===== src/rtl/rr_grant_arbiter_pkg.sv =====
// Shared definitions for the 4-requester round-robin arbiter: sizes,
// FSM state type and the rotating priority search.
package rr_grant_arbiter_pkg;

  localparam int unsigned N_REQ = 4;
  localparam int unsigned IDX_W = 2;

  typedef enum logic {
    ST_IDLE  = 1'b0,
    ST_GRANT = 1'b1
  } state_t;

  // First set bit of mask visiting ptr+1, ptr+2, ptr+3, ptr (mod N_REQ).
  function automatic logic [IDX_W-1:0] rr_pick(input logic [N_REQ-1:0] mask,
                                               input logic [IDX_W-1:0] ptr);
    logic [IDX_W-1:0] cand;
    logic [IDX_W-1:0] win;
    logic             found;
    win   = '0;
    found = 1'b0;
    for (int unsigned k = 1; k <= N_REQ; k++) begin
      cand = ptr + IDX_W'(k);
      if (!found && mask[cand]) begin
        win   = cand;
        found = 1'b1;
      end
    end
    return win;
  endfunction

endpackage


===== src/rtl/rr_grant_arbiter_onehot_dec.sv =====
// 2-to-4 decoder with enable; turns the registered owner index and valid
// flag into the one-hot grant vector.
module rr_onehot_dec
  import rr_grant_arbiter_pkg::*;
(
  input  logic [IDX_W-1:0] idx,
  input  logic             en,
  output logic [N_REQ-1:0] onehot
);

  always_comb begin
    onehot = '0;
    if (en) onehot[idx] = 1'b1;
  end

endmodule


===== src/rtl/rr_grant_arbiter.sv =====
// Round-robin arbiter for 4 agents with direct handoff on release.
// Optional hold-timeout preemption enabled by defining RR_ARB_TIMEOUT_EN.
module rr_grant_arbiter
  import rr_grant_arbiter_pkg::*;
#(
  parameter int unsigned MAX_HOLD = 8,
  parameter int unsigned HOLD_W   = 4
) (
  input  logic             clk,
  input  logic             rst,
  input  logic [N_REQ-1:0] req,
  output logic [N_REQ-1:0] grant,
  output logic [IDX_W-1:0] grant_idx,
  output logic             grant_valid,
  output logic             preempt
);

  if (MAX_HOLD < 2 || (2 ** HOLD_W) <= MAX_HOLD) begin : g_param_check
    $error("rr_grant_arbiter: need MAX_HOLD >= 2 and 2**HOLD_W > MAX_HOLD");
  end

  state_t           state_q, state_d;
  logic [IDX_W-1:0] ptr_q, ptr_d;
  logic [IDX_W-1:0] idx_q, idx_d;
  logic             valid_q, valid_d;
  logic             preempt_q, preempt_d;
`ifdef RR_ARB_TIMEOUT_EN
  logic [HOLD_W-1:0] hold_q, hold_d;
  logic [N_REQ-1:0]  others;
`endif

  always_ff @(posedge clk) begin
    if (rst) begin
      state_q   <= ST_IDLE;
      ptr_q     <= IDX_W'(N_REQ - 1);
      idx_q     <= '0;
      valid_q   <= 1'b0;
      preempt_q <= 1'b0;
`ifdef RR_ARB_TIMEOUT_EN
      hold_q    <= '0;
`endif
    end else begin
      state_q   <= state_d;
      ptr_q     <= ptr_d;
      idx_q     <= idx_d;
      valid_q   <= valid_d;
      preempt_q <= preempt_d;
`ifdef RR_ARB_TIMEOUT_EN
      hold_q    <= hold_d;
`endif
    end
  end

  always_comb begin
    state_d   = state_q;
    ptr_d     = ptr_q;
    idx_d     = idx_q;
    valid_d   = valid_q;
    preempt_d = 1'b0;
`ifdef RR_ARB_TIMEOUT_EN
    hold_d    = hold_q;
    others    = req;
    others[idx_q] = 1'b0;
`endif
    unique case (state_q)
      ST_IDLE: begin
        if (|req) begin
          state_d = ST_GRANT;
          idx_d   = rr_pick(req, ptr_q);
          valid_d = 1'b1;
`ifdef RR_ARB_TIMEOUT_EN
          hold_d  = '0;
`endif
        end
      end
      ST_GRANT: begin
        if (!req[idx_q]) begin
          // Owner's bit is already clear, so searching req from the old
          // owner hands off directly without an idle cycle.
          ptr_d = idx_q;
`ifdef RR_ARB_TIMEOUT_EN
          hold_d = '0;
`endif
          if (|req) begin
            idx_d = rr_pick(req, idx_q);
          end else begin
            state_d = ST_IDLE;
            idx_d   = '0;
            valid_d = 1'b0;
          end
        end
`ifdef RR_ARB_TIMEOUT_EN
        else if (hold_q == HOLD_W'(MAX_HOLD - 1)) begin
          hold_d = '0;
          if (|others) begin
            ptr_d     = idx_q;
            idx_d     = rr_pick(others, idx_q);
            preempt_d = 1'b1;
          end
        end else begin
          hold_d = hold_q + 1'b1;
        end
`endif
      end
    endcase
  end

  rr_onehot_dec u_dec (
    .idx    (idx_q),
    .en     (valid_q),
    .onehot (grant)
  );

  assign grant_idx   = idx_q;
  assign grant_valid = valid_q;
  assign preempt     = preempt_q;

endmodule


===== config.mk =====
export PLATFORM = ihp-sg13g2
export DESIGN_NAME = rr_grant_arbiter
export DESIGN_NICKNAME = d
export VERILOG_FILES = /design/src/rtl/rr_grant_arbiter_pkg.sv /design/src/rtl/rr_grant_arbiter_onehot_dec.sv /design/src/rtl/rr_grant_arbiter.sv
export SDC_FILE = /design/constraint.sdc
export NUM_CORES = 1
export LEC_CHECK = 0
export BUFFER_PORTS_ARGS = -buffer_cell sg13g2_buf_2
export CAP_MARGIN = 30
export CORE_AREA = 18 18 81 84
export CTS_BUF_LIST = sg13g2_buf_2
export DETAILED_ROUTE_END_ITERATION = 8
export DIE_AREA = 0 0 99 102
export PLACE_DENSITY = 0.5
export SLEW_MARGIN = 20
export SYNTH_ARGS = -nofsm -noshare
export SYNTH_HDL_FRONTEND = slang
export SYNTH_SLANG_ARGS = --single-unit
export TNS_END_PERCENT = 10

===== constraint.sdc =====
create_clock -name clk -period 1.4 [get_ports clk]
set_input_delay 0 -clock clk [delete_from_list [all_inputs] [get_ports clk]]
set_output_delay 0 -clock clk [all_outputs]
set_load 0.1 [all_outputs]

==> results, run 1 <==
- The post-layout utilization of the core is 29.82%.
- The clock root buffer is buf_2.
- The required arrival time at the worst endpoint is 1.43 ns.
- Combinational logic burns 36.0% of the power.
- The CTS H-tree depth is 1.
- The per-cell routed wire length is 20.89 um.
- The total count of hold-check failures in the final report came to 0.
- The design draws 0.5382 mW.
- The part of the power in the clock network is 15.0%.
- The synthesized instance count is 81.
- The routed design has 2.131 mm of wire.
- The worst register-to-register path has a depth of 5.
- The maximum number of pins on one net before global-route repair is 8.
- Input and output buffers added on the ports amount to 12.
- The number of buffers added to fix hold violations after cts is 0.
- The internal power is 0.3548 mW.
- The detailed router put a total of 1.046 mm of wire on Metal2.
- The max-cap check violation count is 0.
- The clock latency on the worst-skew pair is 0.14 ns.
- The clock arrives with 0.004926 ns of skew.
- Detailed routing inserted a total of 561 vias.
- In this run the vertical extent of the chip is 102 um.
- Once the clock tree was built, the resizer swapped 0 gates to a different size.
- A synthesized cell averages 13.42 um2.
- The buffer count from post-CTS setup fixing is 0.
- The startpoint of the lowest-slack register-to-register path is grant_idx[0].
- The worst min-delay path category is input port to flip-flop.
- The total power density per cell area is 450.1 nW/um2.
- In this run the most critical hold path is launched from rst.
- The number of antenna violations at the first check in global routing is 0.
- The cell type with the highest aggregate area in the netlist is dfrbpq_1.
- Summing all flip-flop and latch instances after layout gives 293.9 um2.
- The hold slack is 0.03266 ns.
- For hold timing, the worst endpoint is grant_valid.
- The worst setup path category is flip-flop to flip-flop.
- The post-place setup slack is 0.4393 ns.
- The flow inserted 0 tap cells.
- The total setup violations reported at the end of the flow is 0.
- The number of design rule violations left after detail routing is 0.
- The die span in x is 99 um.
- The area of the die is 10,100 um2.
- The number of cell rows is 17.
- The longest clock path from root to sink contains 2 buffers.
- The share of cells above drive strength 1 is 21.57%.
- The area of the placeable core is 4010 um2.
- The weighted congestion reported at the end of routability-driven placement is 0.5066.
- The top routing layer in use is Metal4.
- The actual transition at the worst max-transition pin is 0.2296 ns.
- Across the VDD grid, the largest voltage drop is 0.005489 V.
- The count of antenna-violating nets left after detailed routing is 0.
- After layout, the worst setup slack is 0.4196 ns.
- Clock-pin slew was measured on the worst setup and hold paths at 0.04 ns.
- For this run, the top clock speed supported by timing is 1.020 GHz.
- The netlist uses 25 different library cells.
- The number of max-slew violations in the final report came to 0.
- The HPWL after detailed placement is 1.747 mm.
- Summing all multi-input logic gate instances after layout gives 636.9 um2.
- The pre-antenna-repair detailed-routing pass consisted of 4 iterations.
- The CTS buffer count is 3.
- The CTS tree is done.
- In this run the static leakage power is 175.6 nW.
- STA classifies the critical path endpoint as a flip-flop.
- Yosys attributes the largest share of cell area to dfrbpq_1 27%, a21oi_1 10%, nor2_1 7.3%.
- The area share of the largest cell type after synthesis is 27.05%.
- Subtracting the final worst setup slack from the clock period gives 0.9804 ns.
- After synthesis the cells add up to 1087 um2.
- The max-fanout violation count is 0.
- Of the available clock period, the critical path in the final layout requires 70.03%.
- The worst hold path depth is 2.
- The max-slew headroom at the worst pin is 90.84%.
- The total length of routed Metal3 wires is 1.077 mm.
- In this run, synthesis produced a sequential element count of 6.
- The TritonCTS sink count is 6.
- The net switching power is 0.1831 mW.
- The via count of the first global-routing pass is 611.
- STA classifies the critical path startpoint as a flip-flop.
- Setup repair after global routing left no endpoint under its margin.
- The worst-path maximum fanout is 5.
- The count of yosys warnings during synthesis is 1.
- For flop-to-flop paths, the worst setup slack is 0.42 ns.
- The switching share of total power is 34.03%.
- The wire length on Metal4 is 7 um.
- The global-route usage over all layers is 3.244%.
- Dividing the detail-routed via count by the number of cells gives 5.500.
- The first global-routing pass estimated 3.765 mm of wire.
- Sequential cells account for 49.0% of the total power.
- The total inserted antenna cells is 0.
- The remaining global-route overflow is 0.
- The destination of the worst register-to-register timing path is ptr_q[0].
- The relative area change from synthesis to final layout is 10.02%.
- The I/O pin total is 14.
- The filler cells instantiated in the layout total 300.
- Data arrives at the worst endpoint at 1.01 ns.
- The flow ran to the end, and the final reports show no timing, DRC or antenna violations.
- The number of violations reported at the end of detailed-routing iteration 0 is 26.
- The number of nets at the end of the flow is 110.
- The sequential fraction of the synthesis area is 27.05%.
- For this configuration, the core starts out at a cell density of 27.10%.
-- cells by family after synthesis --
family                 count (synthesis)  synth area share (%)
AO/OA/AOI/OAI                         21                 18.70
buffers and inverters                 11                 13.69
flip-flops                             6                 27.05
multiplexers                           6                 10.35
other                                  2                 1.336
AND/OR/NAND/NOR                       35                 28.88
-- metrics by stage --
step	std cells	TNS [ns]	area (um2)
2_1_floorplan	86	-0.1863	1130
3_3_place_gp	99	0	1168
3_5_place_dp	99	0	1168
4_1_cts	102	0	1196
5_1_grt	102	0	1196
6_report	102	0	1196
-- layout by cell type (no fill, tap or decap) --
master    Yosys  layout
inv_1         5       5
mux2_2        2       2
and3_1        1       1
tielo         1       1
nor3_2        0       1
nor4_2        1       1
nand2_1       2       2
buf_1         1       6
nand2b_1      6       6
nor3_1        5       4
a22oi_1       1       1
dfrbpq_1      6       6
a221oi_1      2       2
or2_1         3       3
nand3_1       1       1
nor2b_1       3       3
a21oi_1      12      12
tiehi         1       6
nor2_2        2       2
nor2_1       11      11
inv_2         1       1
mux2_1        4       4
buf_2         0      15
o21ai_1       6       6
-- power by group through the flow --
stage	clock network, mW	registers (mW)	logic, mW
2_1_floorplan	0	0.293	0.142
3_3_place_gp	0	0.266	0.194
3_5_place_dp	0	0.266	0.194
4_1_cts	0.0827	0.264	0.195
5_1_grt	0.0927	0.266	0.212
6_report	0.0806	0.264	0.194
-- layer usage --
| layer | global-route usage [%] | vias to the layer above |
|---|---|---|
| Metal4 | 0 | 0 |
| Metal1 | - | 313 |
| Metal5 | 0 | - |
| Metal3 | 5.537 | 4 |
| Metal2 | 7.616 | 244 |
-- worst max path at each step --
stage | slack (ns) | cells past startpoint | from | endpoint
3_5_place_dp | 0.44 | 6 | grant_idx[0] | grant_idx[0]
3_3_place_gp | 0.43 | 5 | grant_idx[1] | grant_idx[0]
6_report | 0.42 | 5 | grant_idx[0] | ptr_q[0]
4_1_cts | 0.42 | 6 | grant_idx[0] | grant_idx[0]
2_1_floorplan | -0.19 | 2 | grant_valid | grant[0]
5_1_grt | 0.32 | 4 | grant_idx[1] | grant[3]
-- state kept, by name (all words and copies together), names as in the netlist --
register,flops
state_q,1
grant_valid,1
grant_idx,2
ptr_q,2
-- worst max-delay path: stages (launching register included) --
cell and delay (ns):
dfrbpq_1 0.22, mux2_2 0.19, nor2_2 0.04, o21ai_1 0.13, mux2_1 0.19, or2_1 0.10
-- final cells by class --
class / count / area share, %
Clock buffer: 3 / 2.276
Inverter: 6 / 2.883
Timing Repair Buffer: 18 / 12.75
Multi-Input combinational cell: 62 / 53.26
Sequential cell: 6 / 24.58
Tie cell: 7 / 4.249
-- cells in the mapped netlist --
library cell,instances
a21oi_1,12
nor2_1,11
dfrbpq_1,6
nand2b_1,6
o21ai_1,6
inv_1,5
nor3_1,5
mux2_1,4
nor2b_1,3
or2_1,3
a221oi_1,2
buf_8,2
mux2_2,2
nand2_1,2
nor2_2,2
a22oi_1,1
and3_1,1
buf_1,1
buf_16,1
buf_4,1
inv_2,1
nand3_1,1
nor4_2,1
tiehi,1
tielo,1
Power figures use the tool's default switching activity.
==> run 2: changes to the inputs <==
Settings changed: PLACE_DENSITY 0.5 to 0.52.
Clock period 1.4 ns to 0.8 ns, I/O delays scaled along.
==> results, run 2 (synthesis results as in run 1) <==
- The sum of routed wire length over all layers is 2.474 mm.
- In the detailed route, the total length drawn on Metal3 is 1.006 mm.
- The via-per-instance ratio is 5.354.
- The tree is rooted in a buf_2.
- The weighted congestion reported at the end of routability-driven placement is 0.4544.
- The share of cells above drive strength 1 is 28.35%.
- The repair_antennas step left the layout with diodes totalling 0.
- Metal2 is the most crowded layer.
- In this run the number of H-tree levels came out at 1.
- The CTS tree is done.
- Across the whole layout, storage elements account for 299.4 um2.
- The core region is 4010 um2.
- The run finished, with violations left.
- The min-delay analysis places its worst path in the category input port to flip-flop.
- The final critical path takes up 119.2% of the cycle.
- The finished layout holds 127 standard cells, fillers aside.
- After detailed placement, the design holds a cell count of 120.
- The actual transition at the worst max-transition pin is 0.2139 ns.
- The via count of the first global-routing pass is 700.
- Once the floorplan was initialized, standard cells occupied 27.10% of the core.
- The clock reaches the later pin of the worst-skew pair after 0.15 ns.
- In the detailed route, the total length drawn on Metal4 is 87 um.
- The I/O pin total is 14.
- The die is 102 um tall.
- The total setup violations reported at the end of the flow is 5.
- The routed via count is 680.
- The endpoint class of the critical path is a flip-flop.
- The maximum achievable frequency is 1.049 GHz.
- At the end of the flow, the number of nets in the layout was 134.
- The global-route track usage on Metal4 is 0.1410%.
- The max-cap check violation count is 0.
- The number of violations reported at the end of detailed-routing iteration 0 is 46.
- The maximum buffer depth of the clock tree is 2.
- The number of max-slew violations in the final report is 0.
- STA puts the critical path data required time at 0.85 ns.
- After clock tree synthesis, the clock-pin slew on the worst setup and hold paths is 0.05 ns.
- The filler cells instantiated in the layout total 278.
- The checks that failed: negative setup slack.
- The maximum number of pins on one net before global-route repair is 9.
- The internal portion of the total power is 0.7141 mW.
- After global routing the overflow that remains totals 0.
- The area of the die is 10,100 um2.
- The library cell used most frequently in the layout, excluding fill and tap cells, is buf_1.
- Setup repair after global routing could not meet its margin everywhere.
- The TritonCTS sink count is 6.
- In this run the cell area measured after placement is 1397 um2.
- The post-route clock skew is 0.005219 ns.
- The worst setup path category is flip-flop to flip-flop.
- The detailed router put a total of 1.368 mm of wire on Metal2.
- The flow inserted 0 tap cells.
- The sequential power share is 43.1%.
- The area growth from synthesis to layout is 39.57%.
- Input and output buffers added on the ports amount to 12.
- Along the worst path, the maximum fanout reaches 6.
- The Metal2 global-route usage is 10.16%.
- Leaving out fill and tap cells, the most frequent cells in the layout are 24 x buf_1, 16 x buf_2, 12 x a21oi_1, 10 x nor2_1.
- At the worst endpoint, the arrival time is 1.00 ns.
- The finished cells cover 1517 um2.
- The wire-length estimate of the detail-placed layout is 1.928 mm.
- The max-slew headroom at the worst pin is 91.47%.
- The max-fanout violation count is 0.
- The global-route usage over all layers is 3.807%.
- In this run the power spent charging and discharging nets is 0.3604 mW.
- The multi-input combinational cells in the finished layout cover a total of 658.6 um2.
- The share of power burned in combinational logic is 40.2%.
- In the routed design, unresolved DRC markers number 0.
- Once routing completed, OpenROAD measured the worst setup slack at -0.1536 ns.
- The global routing Metal3 resource utilization is 5.425%.
- The die is 99 um wide.
- After layout, the minimum clock period comes to 0.9536 ns.
- The worst setup path is launched from a flip-flop.
- The total count of hold-check failures in the final report came to 0.
- The static leakage is 161.9 nW.
- The number of antenna violations at the first check in global routing is 0.
- TritonCTS created 3 clock buffers.
- The maximum vdd ir drop is 0.003680 V.
- After floorplanning, the core was divided into 17 placement rows.
- The count of antenna-violating nets left after detailed routing is 0.
- The first global-routing pass estimated 4.255 mm of wire.
- The switching share of total power is 33.53%.
- Per report_power, the clock group accounts for 16.6% of the total.
- Power spread over the standard cell area amounts to 708.5 nW/um2.
- Dividing the detail-routed wire length by the instance count gives 19.48 um.
- The pre-antenna-repair detailed-routing pass consisted of 5 iterations.
-- run 2: cell types whose count changed in the layout (fill, tap and decap cells not counted), moves of 2 or more --
cell and delta:
buf_1 +18, buf_8 +4, dfrbpq_1 -3, dfrbpq_2 +3, nor3_1 -2, nor3_2 +2
-- run 2: path summary, 6_finish.rpt --
kind                     start          end  slack [ns]  depth (start not counted)
setup / recovery  grant_idx[0]     ptr_q[0]       -0.15                          5
hold reg to reg        state_q  grant_valid        0.40                          3
hold / removal             rst      state_q        0.03                          2
setup reg to reg  grant_idx[0]     ptr_q[0]       -0.15                          5
-- run 2: repair_timing --
action | 4_1_cts | 5_1_grt
pin swaps | 1 | 3
gates resized for setup | 7 | 3
setup buffers | 3 | 0
endpoints found under the setup margin | 8 | 9
hold buffers | 0 | 0
-- run 2: per-stage QoR --
| stage | setup TNS, ns | hold WS [ns] | utilization [%] | power (mW) | setup WS [ns] |
|---|---|---|---|---|---|
| 4_1_cts | -0.5498 | 0.03000 | 37.29 | 1.063 | -0.1414 |
| 5_1_grt | -1.127 | 0.03240 | 37.83 | 1.139 | -0.2225 |
| 3_5_place_dp | -0.4002 | 0.1873 | 34.84 | 0.8652 | -0.1402 |
| 3_3_place_gp | -0.3499 | 0.1879 | 34.84 | 0.8612 | -0.1081 |
| 2_1_floorplan | -1.475 | 0.05583 | - | 0.7666 | -0.2769 |
| 6_report | -0.5677 | 0.02900 | 37.83 | 1.075 | -0.1536 |
-- run 2: layer usage --
layer / share of wire [%] / up-vias
Metal1: - / 365
Metal2: 55 / 292
Metal3: 41 / 21
Metal4: 3.5 / 2
Metal5: 0.44 / -
-- run 2: layout make-up --
type                    count  share of cell area (%)
flip-flops and latches      6                   19.74
clock buffers               4                   2.392
inverters                   6                   2.273
tie cells                   7                   3.349
repair buffers             42                   28.83
multi-input cells          62                   43.42
-- run 2: power groups by stage --
stage	logic (mW)	clock network [mW]	registers [mW]
2_1_floorplan	0.249	0	0.517
3_3_place_gp	0.396	0	0.465
3_5_place_dp	0.398	0	0.467
4_1_cts	0.421	0.179	0.463
5_1_grt	0.469	0.203	0.467
6_report	0.433	0.179	0.463
-- run 2: critical path: stages (launching register included) --
cell and delay (ns):
dfrbpq_2 0.22, mux2_2 0.18, nor2_2 0.04, o21ai_1 0.13
mux2_1 0.19, or2_1 0.10
==> run 3: changes to the inputs <==
--- a/config.mk
+++ b/config.mk
@@ -6,5 +6,5 @@
 export NUM_CORES = 1
 export LEC_CHECK = 0
-export BUFFER_PORTS_ARGS = -buffer_cell sg13g2_buf_2
+export BUFFER_PORTS_ARGS = -buffer_cell sg13g2_buf_4
 export CAP_MARGIN = 30
 export CORE_AREA = 18 18 81 84
==> constraint.sdc (replaced) <==
create_clock -name clk -period 0.8 [get_ports clk]
set_input_delay 0.16 -clock clk [delete_from_list [all_inputs] [get_ports clk]]
set_output_delay 0.16 -clock clk [all_outputs]
set_load 0.1 [all_outputs]
==> results, run 3 (synthesis results as in run 1) <==
- The run finished, with violations left.
- The checks that failed: negative setup slack.
- The cell area after placement is 1441 um2.
- The max-cap check violation count is 0.
- In this run the vertical extent of the chip is 102 um.
- The worst register-to-register path begins at grant_idx[0].
- In the detailed route, the total length drawn on Metal4 is 102 um.
- The relative area change from synthesis to final layout is 51.75%.
- The count of antenna-violating nets left after detailed routing is 0.
- The endpoint arrival time on the critical path is 0.99 ns.
- In this run the most critical hold path is launched from rst.
- The number of nets at the end of the flow is 130.
- TritonCTS built the clock tree.
- Cells fill 41.13% of the core in the end.
- The die covers 10,100 um2.
- The number of cell rows is 17.
- The CTS buffer count is 3.
- The via count of the first global-routing pass is 698.
- The congestion estimate from routability-driven global placement came to 0.4895.
- The min-delay analysis places its worst path in the category input port to flip-flop.
- The final setup slack of the worst path is -0.1650 ns.
- The clock net in this run drives a total of 6 sinks.
- Using the TritonRoute via totals, the vias-per-cell ratio works out to 5.309.
- The maximum vdd ir drop is 0.005539 V.
- The maximum buffer depth of the clock tree is 2.
- Detailed routing inserted a total of 653 vias.
- Hold repair after CTS inserted 0 buffers.
- The destination of the worst register-to-register timing path is grant_idx[1].
- The number of port buffers is 12.
- The footprint of the multi-input gates is 656.8 um2.
- The area of the placeable core is 4010 um2.
- For the worst setup path, the data required time is 0.82 ns.
- The total power density per cell area is 708.5 nW/um2.
- Pin placement for this block handled 14 I/O pins.
- Tracing the worst setup path back leads to its startpoint at grant_idx[0].
- The per-cell routed wire length is 20.12 um.
- The length in cells of the worst reg-to-reg path is 6.
- The worst-path maximum fanout is 6.
- The die span in x is 99 um.
- The sum of routed wire segments on Metal2 is 1.269 mm.
- The clock period minus worst slack is 0.9650 ns.
- The number of antenna violations at the first check in global routing is 0.
- The static leakage is 161.6 nW.
- The clock latency on the worst-skew pair is 0.15 ns.
- The clock root buffer is buf_2.
- The number of max-slew violations in the final report is 0.
- The hold slack is 0.1815 ns.
- Signal routing reaches up to Metal4.
- At the pin with the least slew margin, the transition time is 0.1602 ns.
- The initial core utilization is 27.10%.
- Setup violations remaining at the end of the flow were counted as 8.
- Global routing finished with a remaining overflow of 0.
- The design area is 1649 um2.
- STA classifies the critical path startpoint as a flip-flop.
- On the final layout, the worst clock skew is 0.01170 ns.
- In the detailed route, the total length drawn on Metal3 is 1.102 mm.
- The number of violations reported at the end of detailed-routing iteration 0 is 73.
- The max-slew headroom at the worst pin is 93.61%.
- The maximum number of pins on one net before global-route repair is 9.
- After detailed routing, the number of remaining DRC violations is 0.
- The count of fill cells added during filler insertion is 259.
- The flow inserted 0 tap cells.
- The number of iterations in the first detailed-routing pass is 4.
- The repair_antennas step left the layout with diodes totalling 0.
- The capture endpoint of the worst hold path is state_q.
- Wires add up to 2.475 mm.
- The first global-routing pass estimated 4.291 mm of wire.
- The endpoint class of the critical path is a flip-flop.
- The total count of hold-check failures in the final report came to 0.
- The library cell used most frequently in the layout, excluding fill and tap cells, is buf_1.
- Setup repair after global routing could not meet its margin everywhere.
- The maximum achievable frequency is 1.036 GHz.
- In the final layout, the share of cells above drive strength 1 is 33.33%.
- The worst setup path category is flip-flop to flip-flop.
- The max-fanout violation count is 0.
- Summed over all nets, the half-perimeter wirelength after detailed placement is 1.954 mm.
- In the layout the commonest cells are 16 x buf_1, 12 x buf_8, 11 x a21oi_1, 10 x nor2_1, 7 x buf_2.
- After layout, the worst path uses 120.6% of the clock period.
- After clock tree synthesis, the clock-pin slew on the worst setup and hold paths is 0.06 ns.
- The area used by sequential logic in the layout is 299.4 um2.
- For flop-to-flop paths, the worst setup slack is -0.17 ns.
- The worst hold path depth is 2.
- In this run the number of H-tree levels came out at 1.
- Across every metal layer, demand over resource in global routing totals 3.890%.
[run 3: worst max-delay path by stage]
stage / depth (start not counted) / slack [ns] / endpoint
3_3_place_gp: 7 / -0.20 / grant_idx[0]
6_report: 6 / -0.17 / grant_idx[1]
4_1_cts: 6 / -0.16 / grant_idx[1]
5_1_grt: 7 / -0.24 / grant_idx[0]
3_5_place_dp: 7 / -0.17 / grant_idx[0]
2_1_floorplan: 3 / -0.35 / grant[2]
[run 3: metrics by stage]
stage	cells	worst slack, ns	power (mW)	setup TNS (ns)
after floorplan	86	-0.3455	0.7732	-2.064
after global placement	117	-0.1962	0.8946	-0.7262
after detailed placement	117	-0.1719	0.8929	-0.7353
after CTS	123	-0.1631	1.151	-1.094
after global routing	123	-0.2426	1.231	-1.583
final	123	-0.1650	1.168	-1.083
[run 3: cell type report]
| type | instances | share of cell area, % |
|---|---|---|
| multi-input cells | 62 | 39.82 |
| repair buffers | 38 | 33.88 |
| flip-flops and latches | 6 | 18.15 |
| tie cells | 7 | 3.080 |
| inverters | 6 | 2.860 |
| clock buffers | 4 | 2.200 |
[run 3: critical path: stages, from the launching register on]
cell and delay (ns):
dfrbpq_2 0.24, mux2_2 0.22, buf_8 0.09, mux2_1 0.12
a21oi_2 0.06, o21ai_1 0.05, nor2_1 0.05
[run 3: metal layers]
metal   up-vias  global-route usage (%)
Metal3       15                   6.317
Metal1      355                       -
Metal5        -                       0
Metal2      283                   9.544
Metal4        0                       0
[run 3: report_power, final]
part | switching [mW] | internal, mW
Combinational | 0.268 | 0.257
Clock | 0.0844 | 0.0978
Sequential | 0.0241 | 0.437
[run 3: timing repair]
action	in CTS	in global routing
setup endpoints to repair	8	10
gates cloned	0	0
gates resized for setup	15	3
pin swaps	3	2
setup buffers	2	1
